[src/rtl/branch_resolve_ctrl.sv]
// rtl/branch_resolve_ctrl.sv - in-order branch prediction queue with mispredict flush/redirect and predictor update
// Optional perf counters (resolved_cnt, mispred_cnt) are built when BRQ_PERF_CNT_EN is defined.
module branch_resolve_ctrl #(
  parameter int DEPTH        = 4,
  parameter int FLUSH_CYCLES = 2,
  parameter int PC_W         = 32
) (
  input  logic            clk,
  input  logic            rst,
  input  logic            pred_valid,
  input  logic [PC_W-1:0] pred_pc,
  input  logic            pred_taken,
  input  logic [PC_W-1:0] pred_target,
  input  logic            res_valid,
  input  logic            res_taken,
  input  logic [PC_W-1:0] res_target,
  output logic            stall_fe,
  output logic            flush,
  output logic            redirect_valid,
  output logic [PC_W-1:0] redirect_pc,
  output logic            upd_valid,
  output logic [7:0]      upd_pc,
  output logic            upd_taken,
  output logic            err_underflow
`ifdef BRQ_PERF_CNT_EN
  ,
  output logic [31:0]     resolved_cnt,
  output logic [31:0]     mispred_cnt
`endif
);

  localparam int AW = $clog2(DEPTH);
  localparam int CW = AW + 1;
  localparam logic [CW-1:0] FULL_CNT = CW'(DEPTH);
  localparam logic [2:0]    FLUSH_LEN = 3'(FLUSH_CYCLES);

  typedef enum logic {S_RUN, S_FLUSH} state_t;

  state_t          r_state;
  logic [AW-1:0]   r_rd_ptr;
  logic [AW-1:0]   r_wr_ptr;
  logic [CW-1:0]   r_count;
  logic [2:0]      r_flush_cnt;
  logic            r_flush;
  logic            r_redirect_valid;
  logic [PC_W-1:0] r_redirect_pc;
  logic            r_upd_valid;
  logic [7:0]      r_upd_pc;
  logic            r_upd_taken;
  logic            r_err_underflow;

  logic [PC_W-1:0] r_pc_mem     [DEPTH];
  logic            r_taken_mem  [DEPTH];
  logic [PC_W-1:0] r_target_mem [DEPTH];

  logic            w_full;
  logic            w_run;
  logic            w_deq;
  logic            w_enq;
  logic            w_push;
  logic [PC_W-1:0] w_head_pc;
  logic            w_head_taken;
  logic [PC_W-1:0] w_head_target;
  logic            w_mispred;
  logic [PC_W-1:0] w_corr_pc;

  assign w_full        = (r_count == FULL_CNT);
  assign w_run         = (r_state == S_RUN);
  assign w_deq         = w_run && res_valid && (r_count != '0);
  assign w_enq         = w_run && pred_valid && (!w_full || w_deq);
  assign w_head_pc     = r_pc_mem[r_rd_ptr];
  assign w_head_taken  = r_taken_mem[r_rd_ptr];
  assign w_head_target = r_target_mem[r_rd_ptr];
  assign w_mispred     = (res_taken != w_head_taken) ||
                         (res_taken && (res_target != w_head_target));
  assign w_corr_pc     = res_taken ? res_target : (w_head_pc + PC_W'(4));
  // A same-cycle enqueue is younger than a mispredicting head, so it is squashed.
  assign w_push        = w_enq && !(w_deq && w_mispred);

  assign stall_fe       = w_full;
  assign flush          = r_flush;
  assign redirect_valid = r_redirect_valid;
  assign redirect_pc    = r_redirect_pc;
  assign upd_valid      = r_upd_valid;
  assign upd_pc         = r_upd_pc;
  assign upd_taken      = r_upd_taken;
  assign err_underflow  = r_err_underflow;

  always_ff @(posedge clk) begin
    if (w_push) begin
      r_pc_mem[r_wr_ptr]     <= pred_pc;
      r_taken_mem[r_wr_ptr]  <= pred_taken;
      r_target_mem[r_wr_ptr] <= pred_target;
    end
  end

  always_ff @(posedge clk or negedge rst) begin
    if (!rst) begin
      r_state          <= S_RUN;
      r_rd_ptr         <= '0;
      r_wr_ptr         <= '0;
      r_count          <= '0;
      r_flush_cnt      <= '0;
      r_flush          <= 1'b0;
      r_redirect_valid <= 1'b0;
      r_redirect_pc    <= '0;
      r_upd_valid      <= 1'b0;
      r_upd_pc         <= '0;
      r_upd_taken      <= 1'b0;
      r_err_underflow  <= 1'b0;
    end else begin
      r_upd_valid      <= 1'b0;
      r_redirect_valid <= 1'b0;
      case (r_state)
        S_RUN: begin
          if (res_valid && (r_count == '0)) begin
            r_err_underflow <= 1'b1;
          end
          if (w_deq) begin
            r_upd_valid <= 1'b1;
            r_upd_pc    <= w_head_pc[7:0];
            r_upd_taken <= res_taken;
          end
          if (w_deq && w_mispred) begin
            r_redirect_valid <= 1'b1;
            r_redirect_pc    <= w_corr_pc;
            r_rd_ptr         <= '0;
            r_wr_ptr         <= '0;
            r_count          <= '0;
            r_state          <= S_FLUSH;
            r_flush          <= 1'b1;
            r_flush_cnt      <= FLUSH_LEN;
          end else begin
            if (w_deq) begin
              r_rd_ptr <= r_rd_ptr + AW'(1);
            end
            if (w_enq) begin
              r_wr_ptr <= r_wr_ptr + AW'(1);
            end
            case ({w_enq, w_deq})
              2'b10:   r_count <= r_count + CW'(1);
              2'b01:   r_count <= r_count - CW'(1);
              default: r_count <= r_count;
            endcase
          end
        end
        S_FLUSH: begin
          r_flush_cnt <= r_flush_cnt - 3'd1;
          if (r_flush_cnt <= 3'd1) begin
            r_flush <= 1'b0;
            r_state <= S_RUN;
          end
        end
        default: r_state <= S_RUN;
      endcase
    end
  end

`ifdef BRQ_PERF_CNT_EN
  logic [31:0] r_resolved_cnt;
  logic [31:0] r_mispred_cnt;

  assign resolved_cnt = r_resolved_cnt;
  assign mispred_cnt  = r_mispred_cnt;

  always_ff @(posedge clk or negedge rst) begin
    if (!rst) begin
      r_resolved_cnt <= '0;
      r_mispred_cnt  <= '0;
    end else begin
      if (w_deq && (r_resolved_cnt != '1)) begin
        r_resolved_cnt <= r_resolved_cnt + 32'd1;
      end
      if (w_deq && w_mispred && (r_mispred_cnt != '1)) begin
        r_mispred_cnt <= r_mispred_cnt + 32'd1;
      end
    end
  end
`endif

endmodule

[config.mk]
export PLATFORM = asap7
export DESIGN_NAME = branch_resolve_ctrl
export DESIGN_NICKNAME = d
export VERILOG_FILES = /design/src/rtl/branch_resolve_ctrl.sv
export SDC_FILE = /design/constraint.sdc
export NUM_CORES = 1
export LEC_CHECK = 0
export BUFFER_PORTS_ARGS = -buffer_cell BUFx2_ASAP7_75t_R
export CAP_MARGIN = 10
export CORE_MARGIN = 1.5
export CORE_UTILIZATION = 65
export CORNER = TC
export CTS_CLUSTER_DIAMETER = 40
export DETAILED_ROUTE_END_ITERATION = 10
export PLACE_DENSITY_LB_ADDON = 0.15
export SYNTH_ARGS = -nofsm -noshare
export SYNTH_HDL_FRONTEND = slang
export SYNTH_SLANG_ARGS = --single-unit
[constraint.sdc]
# times in ps, capacitances in fF
create_clock -name clk -period 1210 [get_ports clk]
set_clock_uncertainty 20 [all_clocks]
set_input_delay 60.5 -clock clk [delete_from_list [all_inputs] [get_ports clk]]
set_output_delay 60.5 -clock clk [all_outputs]
set_load 5 [all_outputs]
==> impl_metrics.env, run 1 <==
export IMPL_nets=2342
export IMPL_p_switching_mw=0.654
export IMPL_cts_tree="built"
export IMPL_die_h_um=22.2
export IMPL_diodes=0
export IMPL_clk_latency_ps=98
export IMPL_rr_startpoint="r_rd_ptr[1]$_DFFE_PN0P_"
export IMPL_core_um2=363
export IMPL_synth_area_um2=241
export IMPL_route_vias_total=18700
export IMPL_setup_violations=0
export IMPL_ys_flop_type="DFFHQNx1"
export IMPL_yosysSeqAreaShare_pct=40.3
export IMPL_pwr_share_clk_pct=13.5
export IMPL_peakVddDrop_v=0.00230
export IMPL_finalCriticalPeriod_ps=922
export IMPL_drt_antenna_violating_nets=0
export IMPL_dr_pass1_iters=4
export IMPL_yosys_area_share_simple_pct=20.0
export IMPL_path_class="flip-flop to flip-flop"
export IMPL_holdWs_ps=5.09
export IMPL_grt_pass1_vias=16400
export IMPL_p_comb_share_pct=49.3
export IMPL_numCtsBuffers=39
export IMPL_crit_path_end_kind="flip-flop"
export IMPL_grt_pass1_wl_um=8840
export IMPL_start_util_pct=66.3
export IMPL_drv_cap=0
export IMPL_synthAdderAreaFrac_pct=0
export IMPL_rsz0062_at_grt="no"
export IMPL_synth_compound_area_share_pct=24.8
export IMPL_min_from="res_target[9]"
export IMPL_seqPwrFrac_pct=37.2
export IMPL_drive_gt1_share_pct=37.6
export IMPL_ys_warn_count=1
export IMPL_gp_congestion=0.599
export IMPL_grt_use_total_pct=13.6
export IMPL_async_flop_share_pct=17.7
export IMPL_viasPerCell=7.77
export IMPL_syn_avg_cell_area_um2=0.123
export IMPL_synth_xor_area_share_pct=2.66
export IMPL_cts_htree_levels=2
export IMPL_cp_max_fo=96
export IMPL_drtIter0Drc=500
export IMPL_yosysTopAreaCell="DFFHQNx1"
export IMPL_slew_limit_headroom_pct=7.25
export IMPL_fin_crit_sh_pct=76.2
export IMPL_worstMarginPinSlew_ps=297
export IMPL_maxSlewViolCount=0
export IMPL_ys_types=39
export IMPL_post_drt_wl_per_cell_um=2.43
export IMPL_status="complete, no violations"
export IMPL_cp_start_kind="flip-flop"
export IMPL_drt_wl_total_um=5840
export IMPL_clkTransAtPathRegs_ps=16
export IMPL_ys_seq_elements=316
export IMPL_synth_comb_area_leader="compound AO/OA/AOI/OAI gates"
export IMPL_synth_top_cell_area_share_pct=31.5
export IMPL_rr_worst_depth=12
export IMPL_drc=0
export IMPL_timing_setup_tns_ps=0
export IMPL_r2r_setup_slack_ps=288
export IMPL_io_pins=148
export IMPL_syn_inst=1954
export IMPL_die_area_um2=495
export IMPL_die_w_um=22.2
export IMPL_ctsRootBufferMaster="BUFx4"
export IMPL_num_rows=70
export IMPL_swShare_pct=35.8
export IMPL_dp_hpwl_um=3600
export IMPL_worstPathRequired_ps=1261
export IMPL_max_freq_mhz=1080
export IMPL_power_leakage_nw=217
export IMPL_hold_violations=0
export IMPL_p_per_area_nw_per_um2=6830
export IMPL_cp_endpoint="redirect_pc[19]$_DFFE_PN0P_"
export IMPL_clock_path_buffers=3
export IMPL_overflow=0
export IMPL_place_port_buffers=147
export IMPL_cp_arrival_ps=974
export IMPL_p_int_mw=1.17
export IMPL_syn_to_final_growth_pct=10.8
export IMPL_grt_max_degree=112
export IMPL_synthTopCellsByArea="DFFHQNx1 31%, OA21x2 9.6%, DFFASRHQNx1 8.8%"
export IMPL_hold_class="input port to flip-flop"
export IMPL_r2r_end="redirect_pc[19]$_DFFE_PN0P_"
export IMPL_startpoint="r_rd_ptr[1]$_DFFE_PN0P_"
export IMPL_cts_num_sinks=316
[Yosys cell counts, types with 6 or more instances]
cell	number
AND2x2	38
AND3x1	86
AND4x1	11
AO21x1	170
AOI21x1	31
BUFx2	72
BUFx3	24
BUFx4f	17
BUFx6f	31
DFFASRHQNx1	56
DFFHQNx1	260
INVx1	330
NAND2x1	117
NOR2x1	43
OA211x2	107
OA21x2	226
OAI21x1	17
OR2x2	25
OR3x1	215
XNOR2x2	34
XOR2x2	6
[placed cells by master, fill, tap and decap left out, types with 6 or more instances in the layout]
cell type and n:
OR2x2 25, OR3x1 215, TIEHIx1 56, AND3x1 86, DFFHQNx1 260, AO21x1 169
OAI21x1 17, AND4x1 11, DFFASRHQNx1 56, XNOR2x2 34, BUFx2 332, XOR2x2 6
BUFx8 38, AOI21x1 31, AND2x2 38, INVx1 329, OA211x2 107, NAND2x1 117
BUFx4 6, BUFx4f 6, NOR2x1 43, BUFx3 15, OA21x2 226
[worst min path at each step]
stage	endpoint	slack, ps	cells past startpoint
6_report	redirect_pc[9]$_DFFE_PN0P_	5	5
5_1_grt	r_target_mem[2][23]$_DFFE_PP_	0.04	4
4_1_cts	redirect_valid$_DFF_PN0_	0.4	3
3_5_place_dp	redirect_pc[5]$_DFFE_PN0P_	39	1
3_3_place_gp	redirect_pc[27]$_DFFE_PN0P_	38	1
2_1_floorplan	err_underflow$_DFFE_PN0P_	19	0
[kinds of logic after synthesis]
kind of cell	Yosys count
flops	316
compound gates	575
other cells	1
simple gates	543
buf+inv	479
xor+xnor	40
[critical path, stage by stage, from the launching register on]
cell and delay, ps:
DFFASRHQNx1 55, BUFx3 91, INVx2 109, OA211x2 89
OR3x1 34, AOI22x1 18, AND5x1 43, AND4x1 32
AO21x2 51, INVx5 46, BUFx3 75, OA211x2 105
AOI21x1 15
[power groups by stage]
stage | combinational [mW] | sequential [mW] | clock (mW)
floorplan | 0.814 | 0.676 | 0
global route | 0.932 | 0.686 | 0.257
global placement | 0.865 | 0.686 | 0
finish | 0.899 | 0.678 | 0.246
detailed placement | 0.874 | 0.688 | 0
CTS | 0.888 | 0.678 | 0.245
[sequential cells by signal, summed over array words and instances, names as in the netlist]
register,flops
upd_pc,8
err_underflow,1
redirect_valid,1
r_state,1
redirect_pc,32
r_target_mem,128
r_rd_ptr,2
upd_taken,1
r_flush_cnt,3
r_wr_ptr,2
flush,1
r_taken_mem,4
r_pc_mem,128
upd_valid,1
r_count,3
[routing by layer]
| metal | global-route usage, % | up-vias | routed length (um) |
|---|---|---|---|
| M6 | 0 | 0 | 0 |
| M2 | 32.9 | 9947 | 1990 |
| M4 | 3.52 | 198 | 887 |
| M7 | 0 | - | 0 |
| M5 | 2.97 | 2 | 188 |
| M3 | 27.1 | 1549 | 2770 |
| M1 | - | 6975 | - |
[timing repair]
item,CTS,global route
hold buffers,163,9
resized for setup,0,0
endpoints found under the hold margin,347,18
setup buffers,0,0
[cell type report]
class                      instances  area [um^2]
sequential                       316         97.0
tie                               56         2.45
fill                            1914         96.6
tap                              140         4.08
clock buffer                      64         9.11
timing repair buffer             338         25.2
multi-input combinational       1158          114
inverter                         331         14.6
[stage by stage]
step	worst slack [ps]	utilization (%)	std cells	instance area (um^2)	power [mW]
final	288	73.4	2403	267	1.82
after global routing	271	73.4	2403	267	1.87
after global placement	356	67.5	2167	245	1.55
after detailed placement	351	67.5	2167	245	1.56
after CTS	345	73.2	2394	266	1.81
after floorplan	722	-	2009	243	1.49
Note: power is estimated with default switching activity, not from simulation.
==> run 2, diff against run 1 <==
--- a/config.mk
+++ b/config.mk
@@ -5,10 +5,11 @@
 export SDC_FILE = /design/constraint.sdc
 export NUM_CORES = 1
 export LEC_CHECK = 0
+export ABC_AREA = 1
 export BUFFER_PORTS_ARGS = -buffer_cell BUFx2_ASAP7_75t_R
 export CAP_MARGIN = 10
 export CORE_MARGIN = 1.5
-export CORE_UTILIZATION = 65
+export CORE_UTILIZATION = 56
 export CORNER = TC
 export CTS_CLUSTER_DIAMETER = 40
 export DETAILED_ROUTE_END_ITERATION = 10
==> constraint.sdc (replaced) <==
# times in ps, capacitances in fF
create_clock -name clk -period 760 [get_ports clk]
set_clock_uncertainty 20 [all_clocks]
set_input_delay 38 -clock clk [delete_from_list [all_inputs] [get_ports clk]]
set_output_delay 38 -clock clk [all_outputs]
set_load 5 [all_outputs]
==> run 2 against run 1 <==
Net effect:
- the flow now finishes with violations (negative hold slack)
- synthesized area rose by 36%
- global-route usage fell by 1.2 points
- sequential power rose by 52%
- non-clock buffer count rose by 166
- clock-buffer cell count fell by 32
- core utilization fell by 11 points
- design area rose by 36%
- critical path depth rose by 3
- register-to-register slack got worse by 200 ps
- critical endpoint is now r_target_mem[1][2]$_DFFE_PP_
==> impl_metrics.env, run 2 <==
export IMPL_status="finished, violations left"
export IMPL_violations="negative hold slack"
export IMPL_maxSlewViolCount=0
export IMPL_top_usage_layer="M2"
export IMPL_worstPathRequired_ps=825
export IMPL_route_vias_total=23700
export IMPL_p_per_area_nw_per_um2=10100
export IMPL_r2r_setup_slack_ps=84
export IMPL_cp_endpoint="r_target_mem[1][2]$_DFFE_PP_"
export IMPL_synth_most_common_cell="NAND2x1"
export IMPL_die_area_um2=740
export IMPL_grt_use_m3_pct=24.6
export IMPL_synth_comb_area_leader="simple AND/OR/NAND/NOR gates"
export IMPL_place_ws_ps=166
export IMPL_setup_violations=0
export IMPL_io_pins=148
export IMPL_synth_compound_area_share_pct=23.3
export IMPL_clkTransAtPathRegs_ps=23
export IMPL_cp_start_kind="flip-flop"
export IMPL_synth_top_cell_area_share_pct=23.1
export IMPL_path_class="flip-flop to flip-flop"
export IMPL_final_util_pct=62.2
export IMPL_synth_xor_area_share_pct=0.831
export IMPL_place_port_buffers=147
export IMPL_power_total_mw=3.65
export IMPL_grt_use_total_pct=12.4
export IMPL_grtUsagem4_pct=2.43
export IMPL_ys_types=35
export IMPL_dp_hpwl_um=4970
export IMPL_yosys_area_share_simple_pct=34.1
export IMPL_dr_pass1_iters=4
export IMPL_ys_flop_type="DFFHQNx1"
export IMPL_gp_congestion=0.605
export IMPL_cts_htree_levels=1
export IMPL_drv_cap=0
export IMPL_clock_path_buffers=3
export IMPL_rr_worst_depth=15
export IMPL_drc=0
export IMPL_grt_pass1_vias=21500
export IMPL_ys_seq_elements=316
export IMPL_cp_arrival_ps=741
export IMPL_drt_wl_total_um=7710
export IMPL_ctsRootBufferMaster="BUFx8"
export IMPL_grt_max_degree=91
export IMPL_cts_resized=0
export IMPL_place_area_um2=330
export IMPL_power_leakage_nw=263
export IMPL_final_cell_mix="474 x BUFx2, 464 x NAND2x1, 438 x OAI21x1, 410 x INVx1, 276 x NAND3x1"
export IMPL_diodes=0
export IMPL_async_flop_share_pct=17.7
export IMPL_numCtsBuffers=20
export IMPL_die_w_um=27.2
export IMPL_finalCriticalPeriod_ps=676
export IMPL_die_h_um=27.2
export IMPL_fin_cells=3238
export IMPL_worstMarginPinSlew_ps=283
export IMPL_hold_violations=1
export IMPL_syn_inst=2719
export IMPL_startpoint="r_rd_ptr[0]$_DFFE_PN0P_"
export IMPL_overflow=0
export IMPL_core_um2=581
export IMPL_cts_tree="built"
export IMPL_synth_common_cells="464 x NAND2x1, 438 x OAI21x1, 414 x INVx1"
export IMPL_peakVddDrop_v=0.00668
export IMPL_cts_num_sinks=316
export IMPL_rsz0062_at_grt="no"
export IMPL_nets=3148
export IMPL_m2_usage_pct=31.3
export IMPL_max_freq_mhz=1480
export IMPL_drt_antenna_violating_nets=0
export IMPL_yosysTopAreaCell="DFFHQNx1"
export IMPL_r2r_end="r_target_mem[1][2]$_DFFE_PP_"
export IMPL_cp_max_fo=59
export IMPL_setup_ws_ps=84.1
export IMPL_hold_class="input port to flip-flop"
export IMPL_clk_latency_ps=95
export IMPL_start_util_pct=56.5
export IMPL_crit_path_end_kind="flip-flop"
export IMPL_grt_pass1_wl_um=11700
export IMPL_post_drt_wl_per_cell_um=2.38
export IMPL_synthTopCellsByArea="DFFHQNx1 23%, OAI21x1 16%, NAND3x1 13%"
export IMPL_viasPerCell=7.31
export IMPL_postCtsSetupBuffers=0
export IMPL_final_area_um2=362
export IMPL_fin_crit_sh_pct=88.9
export IMPL_synthAdderAreaFrac_pct=0
export IMPL_num_rows=89
export IMPL_dpl_cell_count=2880
export IMPL_drive_gt1_share_pct=20.7
export IMPL_slew_limit_headroom_pct=11.5
export IMPL_syn_avg_cell_area_um2=0.121
export IMPL_mostFrequentLayoutCell="BUFx2"
export IMPL_drtIter0Drc=450
export IMPL_syn_to_final_growth_pct=10.2
export IMPL_rr_startpoint="r_rd_ptr[0]$_DFFE_PN0P_"
export IMPL_synth_area_um2=328
export IMPL_yosysSeqAreaShare_pct=29.6
export IMPL_ys_warn_count=1
export IMPL_holdWs_ps=-0.832
export IMPL_timing_setup_tns_ps=0
## run 2: cell count changes in the layout (fill, tap and decap cells not counted), moves of 175 or more
| cell | previous run | this run |
|---|---|---|
| NOR2x1 | 43 | 218 |
| NAND3x1 | 0 | 276 |
| OAI21x1 | 17 | 438 |
| OA21x2 | 226 | 10 |
| OR3x1 | 215 | 0 |
| NAND2x1 | 117 | 464 |
## run 2: repair_timing
action / CTS / global route
hold endpoints to repair: 349 / 0
endpoints found under the setup margin: 0 / 0
hold buffers: 322 / 0
## run 2: per-layer routing
layer	wire length (um)	up-vias
M2	3030	13000
M4	858	125
M1	-	9111
M3	3630	1407
M7	0	-
M6	0	0
M5	192	0
## run 2: worst min-delay path by stage
stage | from | to | slack, ps | cells after the start
finish | res_target[16] | redirect_pc[16]$_DFFE_PN0P_ | -0.8 | 5
global route | res_target[17] | redirect_pc[17]$_DFFE_PN0P_ | 2 | 5
CTS | res_target[16] | redirect_pc[16]$_DFFE_PN0P_ | 0.2 | 5
detailed placement | r_count[2]$_DFFE_PN0P_ | r_count[2]$_DFFE_PN0P_ | 41 | 1
global placement | r_count[2]$_DFFE_PN0P_ | r_count[2]$_DFFE_PN0P_ | 41 | 1
floorplan | rst | err_underflow$_DFFE_PN0P_ | -3 | 0
## run 2: cell type report
class	count	area, um^2
multi-input combinational	1730	191
timing repair buffer	504	38.6
inverter	418	18.5
tie	56	2.45
clock buffer	32	8.18
sequential	316	97.0
fill	3147	220
tap	178	5.19
clock inverter	4	0.335
## run 2: report_power, final
group	total, mW	leakage [nW]	internal [mW]	switching (mW)
combinational	2.21	181	0.715	1.49
clock	0.413	13.0	0.226	0.187
sequential	1.03	69.0	0.903	0.124
## run 2: cells by family after synthesis
kind of cell	after synthesis
AOI/OAI and AO/OA	677
xor gates and xnor gates	17
buffers and inverters	672
DFF	316
other	1
and+or+nand+nor	1036
## run 2: worst max-delay path: stages (launching register included)
cell and delay, ps:
DFFASRHQNx1 91, BUFx6f 51, NAND2x1 45, AOI21x1 24
NOR2x1 25, NAND2x1 21, NAND2x1 17, NOR2x1 17
NAND2x1 16, NOR2x1 15, NAND3x1 22, AOI21x1 38
BUFx10 48, NAND3x1 48, BUFx2 28, NAND2x1 8
==> run 3, diff against run 2 <==
--- a/config.mk
+++ b/config.mk
@@ -5,11 +5,9 @@
 export SDC_FILE = /design/constraint.sdc
 export NUM_CORES = 1
 export LEC_CHECK = 0
-export ABC_AREA = 1
 export BUFFER_PORTS_ARGS = -buffer_cell BUFx2_ASAP7_75t_R
-export CAP_MARGIN = 10
 export CORE_MARGIN = 1.5
-export CORE_UTILIZATION = 56
+export CORE_UTILIZATION = 55
 export CORNER = TC
 export CTS_CLUSTER_DIAMETER = 40
 export DETAILED_ROUTE_END_ITERATION = 10
==> run 3 against run 2 <==
Net effect:
- the run now ends clean
- setup slack better by 18 ps
- clock-buffer cell count up 35
- first-iteration DRC count down 11%
- critical path depth down 3
- clock power down 4%
- critical endpoint is now r_target_mem[2][19]$_DFFE_PP_
==> impl_metrics.env, run 3 (synthesis gave the netlist of run 1 again) <==
export IMPL_power_leakage_nw=235
export IMPL_path_delay_family="simple AND/OR/NAND/NOR gates"
export IMPL_io_pins=148
export IMPL_setup_violations=0
export IMPL_clkTransAtPathRegs_ps=16
export IMPL_grt_pass1_vias=17300
export IMPL_m2_usage_pct=30.1
export IMPL_postCtsSetupBuffers=0
export IMPL_cp_start_kind="flip-flop"
export IMPL_cts_htree_levels=2
export IMPL_clk_latency_ps=102
export IMPL_hold_violations=0
export IMPL_start_util_pct=55.4
export IMPL_crit_chain="BUFx10 -> NAND2x1 -> OA211x2 -> OR3x1 -> AND4x1 -> AND5x1 -> AND4x1 -> AO21x2 -> INVx5 -> BUFx6f -> OR3x1 -> OA21x2"
export IMPL_multiInputGateArea_um2=114
export IMPL_drive_gt1_share_pct=42.5
export IMPL_ctsRootBufferMaster="BUFx4"
export IMPL_rr_worst_depth=12
export IMPL_worstPathRequired_ps=833
export IMPL_syn_to_final_growth_pct=17.0
export IMPL_drt_antenna_violating_nets=0
export IMPL_cts_num_sinks=316
export IMPL_cp_depth=12
export IMPL_p_switching_mw=1.05
export IMPL_clock_path_buffers=3
export IMPL_pwr_share_clk_pct=13.5
export IMPL_hold_class="input port to flip-flop"
export IMPL_p_comb_share_pct=49.7
export IMPL_die_w_um=23.9
export IMPL_grt_use_m3_pct=25.5
export IMPL_peakVddDrop_v=0.00423
export IMPL_fin_cells=2612
export IMPL_top_usage_layer="M2"
export IMPL_cpPeakStageDelay_ps=65
export IMPL_overflow=0
export IMPL_die_h_um=23.9
export IMPL_numCtsBuffers=39
export IMPL_final_cell_mix="520 x BUFx2, 330 x INVx1, 260 x DFFHQNx1, 226 x OA21x2, 215 x OR3x1"
export IMPL_grtUsagem4_pct=3.20
export IMPL_place_port_buffers=147
export IMPL_cp_max_fo=129
export IMPL_grt_max_degree=130
export IMPL_mostFrequentLayoutCell="BUFx2"
export IMPL_drt_wl_total_um=6070
export IMPL_cts_tree="built"
export IMPL_startpoint="r_rd_ptr[0]$_DFFE_PN0P_"
export IMPL_drv_cap=0
export IMPL_status="complete, no violations"
export IMPL_worst_path_buf_inv=3
export IMPL_timing_setup_tns_ps=0
export IMPL_dp_hpwl_um=3610
export IMPL_post_drt_wl_per_cell_um=2.32
export IMPL_power_total_mw=2.93
export IMPL_nFillCells=2407
export IMPL_regArea_um2=97.0
export IMPL_slew_limit_headroom_pct=10.6
export IMPL_viasPerCell=7.42
export IMPL_route_vias_total=19400
export IMPL_core_um2=434
export IMPL_swShare_pct=35.7
export IMPL_rr_startpoint="r_rd_ptr[0]$_DFFE_PN0P_"
export IMPL_place_area_um2=246
export IMPL_r2r_end="r_target_mem[2][19]$_DFFE_PP_"
export IMPL_drc=0
export IMPL_nets=2533
export IMPL_drtIter0Drc=400
export IMPL_worstMarginPinSlew_ps=286
export IMPL_gp_congestion=0.598
export IMPL_cp_endpoint="r_target_mem[2][19]$_DFFE_PP_"
export IMPL_seqPwrFrac_pct=36.8
export IMPL_die_area_um2=572
export IMPL_max_freq_mhz=1520
export IMPL_cp_arrival_ps=731
export IMPL_rsz0062_at_grt="no"
export IMPL_grt_use_total_pct=12.5
export IMPL_finalCriticalPeriod_ps=658
export IMPL_dpl_cell_count=2186
export IMPL_p_int_mw=1.88
export IMPL_p_per_area_nw_per_um2=10400
export IMPL_final_area_um2=282
export IMPL_grt_pass1_wl_um=9160
export IMPL_maxSlewViolCount=0
export IMPL_final_util_pct=64.8
export IMPL_critPathSlowestCell="DFFASRHQNx1"
export IMPL_diodes=0
export IMPL_num_rows=77
export IMPL_r2r_setup_slack_ps=102
export IMPL_path_class="flip-flop to flip-flop"
export IMPL_dr_pass1_iters=4
export IMPL_fin_crit_sh_pct=86.5
export IMPL_crit_path_end_kind="flip-flop"
-- run 3: how the worst min path moves through the flow --
stage,from,to,slack (ps),cells after the start
after floorplan,rst,err_underflow$_DFFE_PN0P_,-3,0
after global placement,redirect_pc[21]$_DFFE_PN0P_,redirect_pc[21]$_DFFE_PN0P_,38,1
after detailed placement,redirect_pc[21]$_DFFE_PN0P_,redirect_pc[21]$_DFFE_PN0P_,38,1
after CTS,res_target[15],redirect_pc[15]$_DFFE_PN0P_,0.1,6
after global routing,res_target[7],redirect_pc[7]$_DFFE_PN0P_,0.04,6
final,res_target[30],redirect_pc[30]$_DFFE_PN0P_,6,6
-- run 3: cell type report --
cell class                      instances  share of cell area, %
Tie cell                               56                  0.870
Tap cell                              154                   1.59
Inverter                              331                   5.17
Multi-Input combinational cell       1158                   40.6
Sequential cell                       316                   34.5
Timing Repair Buffer                  529                   14.0
Clock buffer                           67                   3.28
Clock inverter                          1                 0.0155
-- run 3: what timing repair did --
action / CTS / global route
setup endpoints to repair: 0 / 0
hold endpoints to repair: 353 / 7
hold buffers: 351 / 7
-- run 3: tightest hold or removal path: stages --
cell     delay, ps
BUFx2           15
BUFx2           24
BUFx2           23
NAND2x1          8
OA211x2         23
AOI21x1          8
-- run 3: power groups by stage --
| stage | registers (mW) | clock network, mW | logic, mW |
|---|---|---|---|
| CTS | 1.08 | 0.396 | 1.44 |
| floorplan | 1.08 | 0 | 1.30 |
| detailed placement | 1.09 | 0 | 1.39 |
| finish | 1.08 | 0.396 | 1.46 |
| global route | 1.09 | 0.414 | 1.52 |
| global placement | 1.09 | 0 | 1.38 |
-- run 3: routing by layer --
metal / part of all wire (%) / wire length (um)
M6: 0 / 0
M3: 48 / 2900
M4: 13 / 796
M2: 36 / 2200
M7: 0 / 0
M5: 2.8 / 169
-- run 3: per-stage QoR --
stage          hold WS, ps  setup WS [ps]
6_report              6.07            102
5_1_grt             0.0443            101
4_1_cts              0.125            136
3_5_place_dp          38.2            149
3_3_place_gp          38.0            147
2_1_floorplan        -3.16            272
